===== config.mk =====
export PLATFORM = asap7
export DESIGN_NAME = pc_unit
export DESIGN_NICKNAME = d
export VERILOG_FILES = /design/src/rtl/pc_unit.sv
export SDC_FILE = /design/constraint.sdc
export NUM_CORES = 1
export LEC_CHECK = 0
export CAP_MARGIN = 25
export CORE_ASPECT_RATIO = 2
export CORE_MARGIN = 2
export CORE_UTILIZATION = 35
export CORNER = BC
export DETAILED_ROUTE_END_ITERATION = 16
export DONT_BUFFER_PORTS = 1
export HOLD_SLACK_MARGIN = 2.0
export SLEW_MARGIN = 0
export SYNTH_ARGS = -nofsm -noshare
export SYNTH_HDL_FRONTEND = slang
export SYNTH_SLANG_ARGS = --single-unit

===== constraint.sdc =====
# times in ps, capacitances in fF
create_clock -name clk -period 200 [get_ports clk]
set_clock_uncertainty 20 [all_clocks]
set_input_delay 40 -clock clk [delete_from_list [all_inputs] [get_ports clk]]
set_output_delay 40 -clock clk [all_outputs]
set_load 3 [all_outputs]

===== src/rtl/pc_unit.sv =====
// Program-counter unit: sequential fetch, taken-jump redirect with a one-cycle flush bubble.
// Optional taken-jump counter on the branch_count port when PC_BRANCH_COUNT_EN is defined.
module pc_unit #(
    parameter int unsigned          WIDTH        = 16,
    parameter logic [WIDTH-1:0]     RESET_VECTOR = '0
) (
    input  logic             clk,
    input  logic             rst,
    input  logic             pc_load,
    input  logic [WIDTH-1:0] branch_target,
    input  logic             stall,
    input  logic             fetch_ready,
    output logic [WIDTH-1:0] pc,
    output logic [WIDTH-1:0] pc_plus1,
    output logic             fetch_valid,
    output logic             flush
`ifdef PC_BRANCH_COUNT_EN
    ,
    output logic [15:0]      branch_count
`endif
);

    typedef enum logic [1:0] {
        StIdle,
        StRun,
        StRedirect
    } state_e;

    state_e state;

    assign pc_plus1 = pc + WIDTH'(1);

    always_ff @(posedge clk) begin
        if (rst) begin
            state       <= StIdle;
            pc          <= RESET_VECTOR;
            fetch_valid <= 1'b0;
            flush       <= 1'b0;
`ifdef PC_BRANCH_COUNT_EN
            branch_count <= 16'd0;
`endif
        end else begin
            case (state)
                StIdle: begin
                    state       <= StRun;
                    fetch_valid <= 1'b1;
                    flush       <= 1'b0;
                end
                StRun: begin
                    // A taken jump wins over stall and fetch_ready.
                    if (pc_load) begin
                        state       <= StRedirect;
                        pc          <= branch_target;
                        fetch_valid <= 1'b0;
                        flush       <= 1'b1;
`ifdef PC_BRANCH_COUNT_EN
                        if (branch_count != 16'hFFFF) begin
                            branch_count <= branch_count + 16'd1;
                        end
`endif
                    end else begin
                        fetch_valid <= 1'b1;
                        flush       <= 1'b0;
                        if (fetch_ready && !stall) begin
                            pc <= pc_plus1;
                        end
                    end
                end
                StRedirect: begin
                    // pc_load held into this cycle is dropped, not queued.
                    state       <= StRun;
                    fetch_valid <= 1'b1;
                    flush       <= 1'b0;
                end
                default: begin
                    state       <= StIdle;
                    fetch_valid <= 1'b0;
                    flush       <= 1'b0;
                end
            endcase
        end
    end

endmodule

==> metrics.md, run 1 <==
| Metric | Value |
|---|---|
| Vias | about 1700 |
| Simple-Gate Fraction of Synth Area | 0.246 |
| Final worst setup slack | -53.6 ps |
| Setup slack, reg-to-reg | -21 ps |
| Grt M3 use | 0.128 |
| Launch point of the worst path | pc[3] |
| Top Ports | 55 |
| H-tree levels | 1 |
| Critical R2R Capture | pc[15] |
| Drt first-iter violations | 17 |
| Global placement routability congestion | 0.513 |
| CTS clock-pin slew for the worst setup and hold paths | ~26 ps |
| Hold path start | branch_target[9] |
| Sw Ratio | 0.322 |
| Routed wl M3 | approximately 330 µm |
| Critical Path Stages | 6 |
| Yosys warning count | 1 |
| Seq/Total Area, Yosys | 0.291 |
| Compound-Gate Fraction of Synth Area | 0.286 |
| Pwr Total | 0.374 mW |
| Power density cells | 13500 nW/µm² |
| CP Cell Sequence | OR4x1 > OR3x1 > BUFx6f > NOR2x2 > AO21x1 > OA21x2 |
| Post-Synthesis Cells | 168 |
| Routed wire length | 604 µm |
| Syn_area_per_cell | 0.119 µm² |
| Global Route Usage Sum | 0.0535 |
| Worst-Skew Late Latency | approximately 36 ps |
| Internal Power | around 0.25 mW |
| Nets@finish | 240 |
| Switching power | 0.121 mW |
| M4 WL post-DR | 56 µm |
| Grt M2 use | 0.0814 |
| Largest family of logic cells by synthesized area | compound AO/OA/AOI/OAI gates |
| Row count | 39 |
| Hold Vio Cnt, Final | 0 |
| Synthesized net count | 189 |
| WL per Instance | 2.04 µm |
| Mapped Area | 20.1 µm² |
| Post-synthesis adder-cell area fraction | 0 |
| Max-cap violation count | 0 |
| Max incr delay on CP | 43 ps |
| CTS tree | done |
| Top-count cell post-synth | INVx1 |
| Outcome | finished with violations |
| Max_slew headroom | 0.777 |
| Critical path buffer and inverter count | 1 |
| Syn-to-layout area delta | 38.2% |
| Pre-CTS WS | -15.9 ps |
| Combinational share of power | 0.347 |
| Cell variety after synth | 27 |
| Final Max Slew Viols | 0 |
| Max FO, Critical Path | 5 |
| Top cell type's share of synthesized area | 0.291 |
| Most area-consuming cells after synthesis | DFFHQNx1 (29%), AO21x1 (8.3%), XNOR2x2 (7.2%), AND2x2 (5.2%), NAND2x1 (5.2%) |
| Worst r2r src | pc[3] |
| #FFs+latches synth | 20 |
| Peak Freq | slightly below 4 GHz |
| Dominant cell type by area after synthesis | DFFHQNx1 |
| CP Data Arrival Time | 194 ps |
| Crit end category | output port |
| Clock tree buffer depth | 2 |
| Vias in the first global route | 1747 |
| R2R cell count | 8 |
| CP max stage cell | DFFHQNx1 |
| Main synth FF type | DFFHQNx1 |
| Fin crit share | 1.27 |
| DRC Markers | 0 |
| Wire length on M2 | 173 µm |
| DIE AREA | 138 µm² |
| Clk network pwr share | 0.200 |
| Post-route ant nets | 0 |
| Worst-margin pin slew | 71.2 ps |
| Commonest cells in the netlist | INVx1 (22), DFFHQNx1 (20), AO21x1 (19) |
| First-pass GRT wire length | 918 µm |
| RSZ-0062 raised after global routing | yes |
| Tmin final | 254 ps |
| Hold Path End | pc[9] |
| Worst min-delay path class | input port to flip-flop |
| Failing checks | setup timing |
| Clk root buf | BUFx2 |
| Sequential share of power | 0.453 |
| CTS Buf Count | 3 |
| Grt M4 use | 0.0265 |
| Starting Density | 0.360 |
| Die W | 9.35 µm |
| Leakage | 19.8 nW |
| Number of port buffers | 0 |
| Crit path max-delay family | simple AND/OR/NAND/NOR gates |
| Post-DP HPWL | 473 µm |
| Worst setup SP type | flip-flop |
| Gr ovfl total | 0 |
| Fraction of layout cells with a size suffix above 1 | 0.518 |
| DR pass1 iterations | 2 |
| Largest net degree at the start of global routing | 25 |
| Req. time, crit path | 140 ps |
| Ant diodes | 0 |
| Final setup viols | 24 |
| Ys async rst share | 0 |
| Post-synthesis xor/xnor area fraction | 0.0887 |
| Crit path kind | flip-flop to output port |
| TritonCTS Sinks | 20 |
| Hold path depth | 2 |
| Vias/cell | 5.80 |
| Most Used Layer, Global Route | M3 |
| Area of the core | 55.7 µm² |
| Max IR drop VDD | 5960 µV |
| Die height | between 10 and 15 µm |
-- state kept, by name, summed over array words and instances, names as in the netlist --
register     count
flush            1
fetch_valid      1
pc              16
state            2
-- worst max-delay path by stage --
stage	endpoint	slack, ps
after global routing	pc_plus1[13]	-60
after detailed placement	pc_plus1[6]	-16
after floorplan	pc_plus1[13]	-30
after CTS	pc_plus1[13]	-52
final	pc_plus1[13]	-54
after global placement	pc[10]	-14
-- repair_timing --
action	CTS	global route
resized for setup	8	7
hold buffers	15	0
setup endpoints to repair	20	29
cloned	0	0
pin swaps	19	12
endpoints found under the hold margin	11	0
setup buffers	7	3
-- power by group through the flow --
stage / sequential [mW] / clock, mW / combinational [mW]
2_1_floorplan: 0.180 / 0 / 0.0867
3_3_place_gp: 0.175 / 0 / 0.116
3_5_place_dp: 0.175 / 0 / 0.117
4_1_cts: 0.170 / 0.0755 / 0.131
5_1_grt: 0.170 / 0.0788 / 0.136
6_report: 0.170 / 0.0747 / 0.130
-- layout make-up --
cell class                      count  area (µm²)
Clock buffer                        4       0.292
Sequential cell                    20        5.85
Tap cell                           78        2.27
Inverter                           22        1.01
Timing Repair Buffer               56        5.35
Multi-Input combinational cell    116        12.9
Fill cell                         327        28.0
-- layer usage --
layer / vias up / part of all wire
M7: - / 0
M3: 95 / 0.55
M6: 0 / 0
M1: 667 / -
M5: 0 / 0.070
M4: 36 / 0.093
M2: 920 / 0.29
-- worst reg2reg max path, stage by stage, from the launching register on --
cell and delay [ps]:
DFFHQNx1 43, OR4x1 32, OR3x1 23, BUFx6f 16, NOR2x2 10, BUFx6f 14, BUFx6f 11, AND4x1 24
OA31x2 20
-- placed cells by master, fill, tap and decap left out, types with 2 or more instances in the layout --
cell type | netlist | layout
INVx1 | 22 | 21
OR4x1 | 6 | 6
OR3x1 | 9 | 9
AND2x4 | 0 | 2
NOR2x2 | 0 | 4
OAI21x1 | 2 | 2
AO211x2 | 2 | 2
AOI21x1 | 6 | 6
NAND2x1 | 12 | 12
BUFx6f | 1 | 11
AND4x1 | 4 | 4
AO21x1 | 19 | 19
BUFx3 | 0 | 29
OA21x2 | 10 | 10
BUFx2 | 9 | 19
OR2x2 | 4 | 4
AND3x1 | 2 | 2
OA211x2 | 7 | 7
XNOR2x2 | 9 | 9
AND2x2 | 12 | 10
DFFHQNx1 | 20 | 19
-- cell families (layout without fill, tap and decap cells) --
| kind of cell | after synthesis | in the layout |
|---|---|---|
| and+or+nand+nor | 54 | 54 |
| AOI/OAI and AO/OA | 51 | 51 |
| buffers and inverters | 32 | 82 |
| DFF | 20 | 20 |
| xor gates and xnor gates | 11 | 11 |
-- metrics by stage --
| stage | setup TNS, ps | hold slack (ps) | instances | util | cell area (µm²) |
|---|---|---|---|---|---|
| after CTS | -678 | 2.16 | 294 | 0.492 | 27.4 |
| after global routing | -834 | 3.41 | 296 | 0.497 | 27.7 |
| final | -699 | 4.28 | 296 | 0.497 | 27.7 |
| after global placement | -105 | 15.7 | 268 | 0.451 | 25.1 |
| after detailed placement | -125 | 15.9 | 268 | 0.451 | 25.1 |
| after floorplan | -341 | 25.0 | 168 | - | 20.6 |
No activity file was read; power rests on OpenSTA's default activity.
==> inputs of run 2 (changes only) <==
CORE_UTILIZATION = 47   (was 35)
PLACE_DENSITY = 0.67   (was not set)
==> metrics.md, run 2 (synthesis results as in run 1) <==
| Metric | Value |
|---|---|
| Max incr delay on CP | 47 ps |
| Req. time, crit path | 140 ps |
| Register area | 5.85 µm² |
| Max-cap violation count | 0 |
| Crit end category | output port |
| DRC Markers | 0 |
| CTS Buf Count | 3 |
| Max_slew headroom | 0.784 |
| Crit path kind | flip-flop to output port |
| Critical path buffer and inverter count | 1 |
| Critical Path Stages | 6 |
| WL per Instance | 1.96 µm |
| Post-DP HPWL | approximately 430 µm |
| Commonest non-fill, non-tap cell in the layout | BUFx3 |
| Vias/cell | 5.92 |
| Power density cells | roughly 14000 nW/µm² |
| Multi-input gate area | between 10 and 15 µm² |
| Top Ports | 55 |
| Die W | 8.62 µm |
| Max reg flops | 16 |
| Tmin final | 251 ps |
| Min Hold Slack | 3.00 ps |
| Drt first-iter violations | between 40 and 50 |
| Starting Density | 0.496 |
| Worst-margin pin slew | a little under 70 ps |
| Most frequent cells in the layout | BUFx3 (35), INVx1 (21), AO21x1 (19), DFFHQNx1 (19), BUFx2 (18) |
| R2R cell count | 8 |
| DIE AREA | 114 µm² |
| Crit path max-delay family | simple AND/OR/NAND/NOR gates |
| Global Route Usage Sum | 0.0576 |
| Hold path depth | 3 |
| Hold Vio Cnt, Final | 0 |
| Final setup viols | 23 |
| Failing checks | setup timing |
| Largest Register | pc |
| CTS tree | done |
| Max IR drop VDD | 3880 µV |
| Post-route ant nets | 0 |
| TritonCTS Sinks | 20 |
| Ant diodes | 0 |
| Row count | 33 |
| First-pass GRT wire length | 857 µm |
| H-tree levels | 1 |
| Fraction of layout cells with a size suffix above 1 | 0.525 |
| Die height | 13.2 µm |
| Final Core Density | 0.674 |
| CP dominant cell by count | OR3x1 |
| Final Max Slew Viols | 0 |
| Wire length on M2 | approximately 160 µm |
| CTS clock-pin slew for the worst setup and hold paths | 27 ps |
| Pre-CTS WS | -15.8 ps |
| Max FO, Critical Path | 6 |
| Area of the core | 40.4 µm² |
| Global placement routability congestion | ~0.55 |
| Dpl cell area | 24.5 µm² |
| CP Cell Sequence | OR3x1 > OR3x1 > BUFx6f > NOR2x2 > AO21x1 > OA21x2 |
| Outcome | finished with violations |
| Clk root buf | BUFx2 |
| Syn-to-layout area delta | 35.7% |
| Gr ovfl total | 0 |
| Worst min-delay path class | input port to flip-flop |
| M4 WL post-DR | approximately 54 µm |
| Fill cells | around 230 |
| Peak Freq | about 4 GHz |
| Final worst setup slack | -51.3 ps |
| Number of port buffers | 0 |
| Vias in the first global route | roughly 1700 |
| DR pass1 iterations | 4 |
| Largest net degree at the start of global routing | 24 |
| Nets@finish | 241 |
| Worst setup SP type | flip-flop |
| Largest regs | pc: 16 flops, state: 2 flops |
| Fin crit share | 1.26 |
| Routed wire length | 559 µm |
| CP Data Arrival Time | 191 ps |
| Leakage | around 20 nW |
| RSZ-0062 raised after global routing | yes |
| Clock tree buffer depth | 2 |
| Worst-Skew Late Latency | 35 ps |
| Vias | 1686 |
| Final instance area | 27.2 µm² |
| CP max stage cell | DFFHQNx1 |
| Routed wl M3 | 293 µm |
## run 2: timing repair
| item | CTS | global route |
|---|---|---|
| hold endpoints to repair | 10 | 2 |
| setup endpoints to repair | 21 | 25 |
| hold buffers | 13 | 2 |
| pin swaps | 20 | 12 |
| setup buffers | 9 | 3 |
| resized for setup | 6 | 3 |
## run 2: per-layer routing
layer,vias to the layer above,share of wire,global-route usage
M3,106,0.52,0.131
M4,41,0.097,0.0265
M1,670,-,-
M2,867,0.29,0.0902
M6,0,0,0
M7,-,0,0
M5,2,0.089,0.0316
## run 2: where the power goes
part	switching [mW]	internal [mW]
combinational	0.0643	0.0613
clock	0.0485	0.0324
sequential	0.00718	0.163
total	0.120	0.257
## run 2: worst min-delay path: cells and delay by family
kind / cells / cell delay [ps]
compound gates: 2 / 16
buf+inv: 1 / 13
## run 2: per-stage QoR
step | total power [mW] | std cells | setup TNS (ps)
floorplan | 0.266 | 168 | -341
global placement | 0.288 | 255 | -101
detailed placement | 0.289 | 255 | -130
CTS | 0.375 | 281 | -640
global route | 0.388 | 285 | -795
finish | 0.377 | 285 | -647
## run 2: worst paths after layout
kind,start,end,slack (ps)
worst min register to register,pc[14],pc[14],30
worst max register to register,pc[0],pc[15],-17
worst min-delay path,pc_load,pc[14],3
worst max-delay path,pc[6],pc_plus1[13],-51
## run 2: final cells by class
class | instances | share of cell area
Inverter | 22 | 0.0359
Multi-Input combinational cell | 116 | 0.476
Timing Repair Buffer | 57 | 0.190
Clock buffer | 4 | 0.0123
Tap cell | 66 | 0.0707
Sequential cell | 20 | 0.215
==> inputs of run 3 (changes only) <==
MAX_ROUTING_LAYER = M5   (was not set)
PLACE_DENSITY = 0.74   (was 0.67)
clock period = 243 ps   (was 200 ps; I/O delays follow)
==> metrics.md, run 3 (synthesis results as in run 1) <==
| Metric | Value |
|---|---|
| Outcome | finished with violations |
| Failing checks | setup timing |
| Gr ovfl total | 0 |
| R2R cell count | 6 |
| Min Hold Slack | 6.04 ps |
| Syn-to-layout area delta | 18.2% |
| Max reg flops | 16 |
| Combinational share of power | 0.300 |
| Die height | 13.2 µm |
| Row count | 33 |
| Final instance area | 23.7 µm² |
| Dpl cell area | 22.3 µm² |
| Power density cells | ~12000 nW/µm² |
| Clk network pwr share | 0.209 |
| CP max stage cell | DFFHQNx2 |
| Internal Power | about 0.2 mW |
| Commonest non-fill, non-tap cell in the layout | INVx1 |
| Post-route ant nets | 0 |
| Nets@finish | roughly 210 |
| Drt first-iter violations | 43 |
| Die W | roughly 8.6 µm |
| CTS Buf Count | 3 |
| Most frequent cells in the layout | INVx1 (21), AO21x1 (19), DFFHQNx1 (19) |
| Multi-input gate area | 12.7 µm² |
| Pwr Total | 0.286 mW |
| Max incr delay on CP | 45 ps |
| First-pass GRT wire length | 793 µm |
| Max_slew headroom | 0.698 |
| Max FO, Critical Path | 5 |
| CTS tree | done |
| DRC Markers | 0 |
| Worst setup SP type | flip-flop |
| Worst-margin pin slew | just under 100 ps |
| Worst min-delay path class | input port to flip-flop |
| CP Data Arrival Time | 187 ps |
| Total negative slack | -84.2 ps |
| CTS clock-pin slew for the worst setup and hold paths | 25 ps |
| Fin crit share | 1.05 |
| H-tree levels | 1 |
| Final worst setup slack | -12.9 ps |
| Critical path buffer and inverter count | 0 |
| Vias | 1582 |
| Worst-Skew Late Latency | 34 ps |
| Routed wire length | roughly 500 µm |
| DR pass1 iterations | 4 |
| Vias/cell | between 6 and 7 |
| Post-placement cell count | 235 |
| CP Cell Sequence | OR4x1 > OR3x2 > NOR2x2 > AO21x1 > OA21x2 |
| Clk root buf | BUFx2 |
| Area of the core | 40.4 µm² |
| Peak Freq | 3.91 GHz |
| Largest regs | pc: 16 flops, state: 2 flops |
| Leakage | 15.5 nW |
| Crit end category | output port |
| Crit path kind | flip-flop to output port |
| Final setup viols | 11 |
| Layout Cells excl Fill | 250 |
| Ant diodes | 0 |
| Vias in the first global route | 1577 |
| Number of port buffers | 0 |
| Hold path depth | 3 |
| RSZ-0062 raised after global routing | yes |
| Largest net degree at the start of global routing | 28 |
| Post-DP HPWL | 400 µm |
| Crit path max-delay family | simple AND/OR/NAND/NOR gates |
| Hold Vio Cnt, Final | 0 |
| Final Core Density | 0.587 |
| Fraction of layout cells with a size suffix above 1 | 0.429 |
| Global Route Usage Sum | 0.0686 |
| Max-cap violation count | 0 |
| Req. time, crit path | 174 ps |
| Final Max Slew Viols | 0 |
| TritonCTS Sinks | 20 |
| Tmin final | between 200 and 300 ps |
| Starting Density | 0.496 |
| Largest Register | pc |
| Fill cells | 251 |
| Sequential share of power | 0.490 |
| Max IR drop VDD | about 3600 µV |
| Critical Path Stages | 5 |
| Top Ports | 55 |
| WL per Instance | 2.06 µm |
| Clock tree buffer depth | 2 |
| DIE AREA | 114 µm² |
| Sw Ratio | 0.320 |
| Switching power | 0.0914 mW |
| Register area | 5.85 µm² |
| Pre-CTS WS | around 16 ps |
| Global placement routability congestion | 0.576 |
-- run 3: worst paths after layout --
kind | startpoint | endpoint | slack, ps
worst min-delay path | branch_target[4] | pc[4] | 6
worst max register to register | pc[0] | pc[6] | 26
worst min register to register | pc[14] | pc[14] | 30
worst max-delay path | pc[0] | pc_plus1[13] | -13
-- run 3: tightest hold or removal path: stages --
cell,delay (ps)
NAND2x1,4
AO21x1,13
AOI21x1,7
-- run 3: layout make-up --
type                            instances  share of cell area
Clock buffer                            4              0.0123
Inverter                               22              0.0412
Multi-Input combinational cell        116               0.534
Sequential cell                        20               0.247
Tap cell                               66              0.0812
Timing Repair Buffer                   22              0.0843
-- run 3: power groups by stage --
stage               registers, mW  clock network (mW)  logic (mW)
floorplan                   0.148                   0      0.0699
global placement            0.145                   0      0.0798
detailed placement          0.145                   0      0.0805
CTS                         0.140              0.0598      0.0844
global route                0.141              0.0631      0.0897
finish                      0.140              0.0598      0.0858
-- run 3: metal layers --
layer | up-vias | GRT usage | wire length [µm]
M1 | 600 | - | -
M4 | 40 | 0.0293 | 64
M6 | 0 | - | 0
M2 | 830 | 0.0880 | 147
M3 | 112 | 0.109 | 253
M5 | 0 | 0.0316 | 50
M7 | - | - | 0
-- run 3: repair_timing --
item | CTS | global route
setup buffers | 3 | 5
pin swaps | 6 | 3
hold buffers | 3 | 0
endpoints found under the hold margin | 8 | 0
gates resized for setup | 3 | 3
setup endpoints to repair | 11 | 11
cloned | 0 | 0
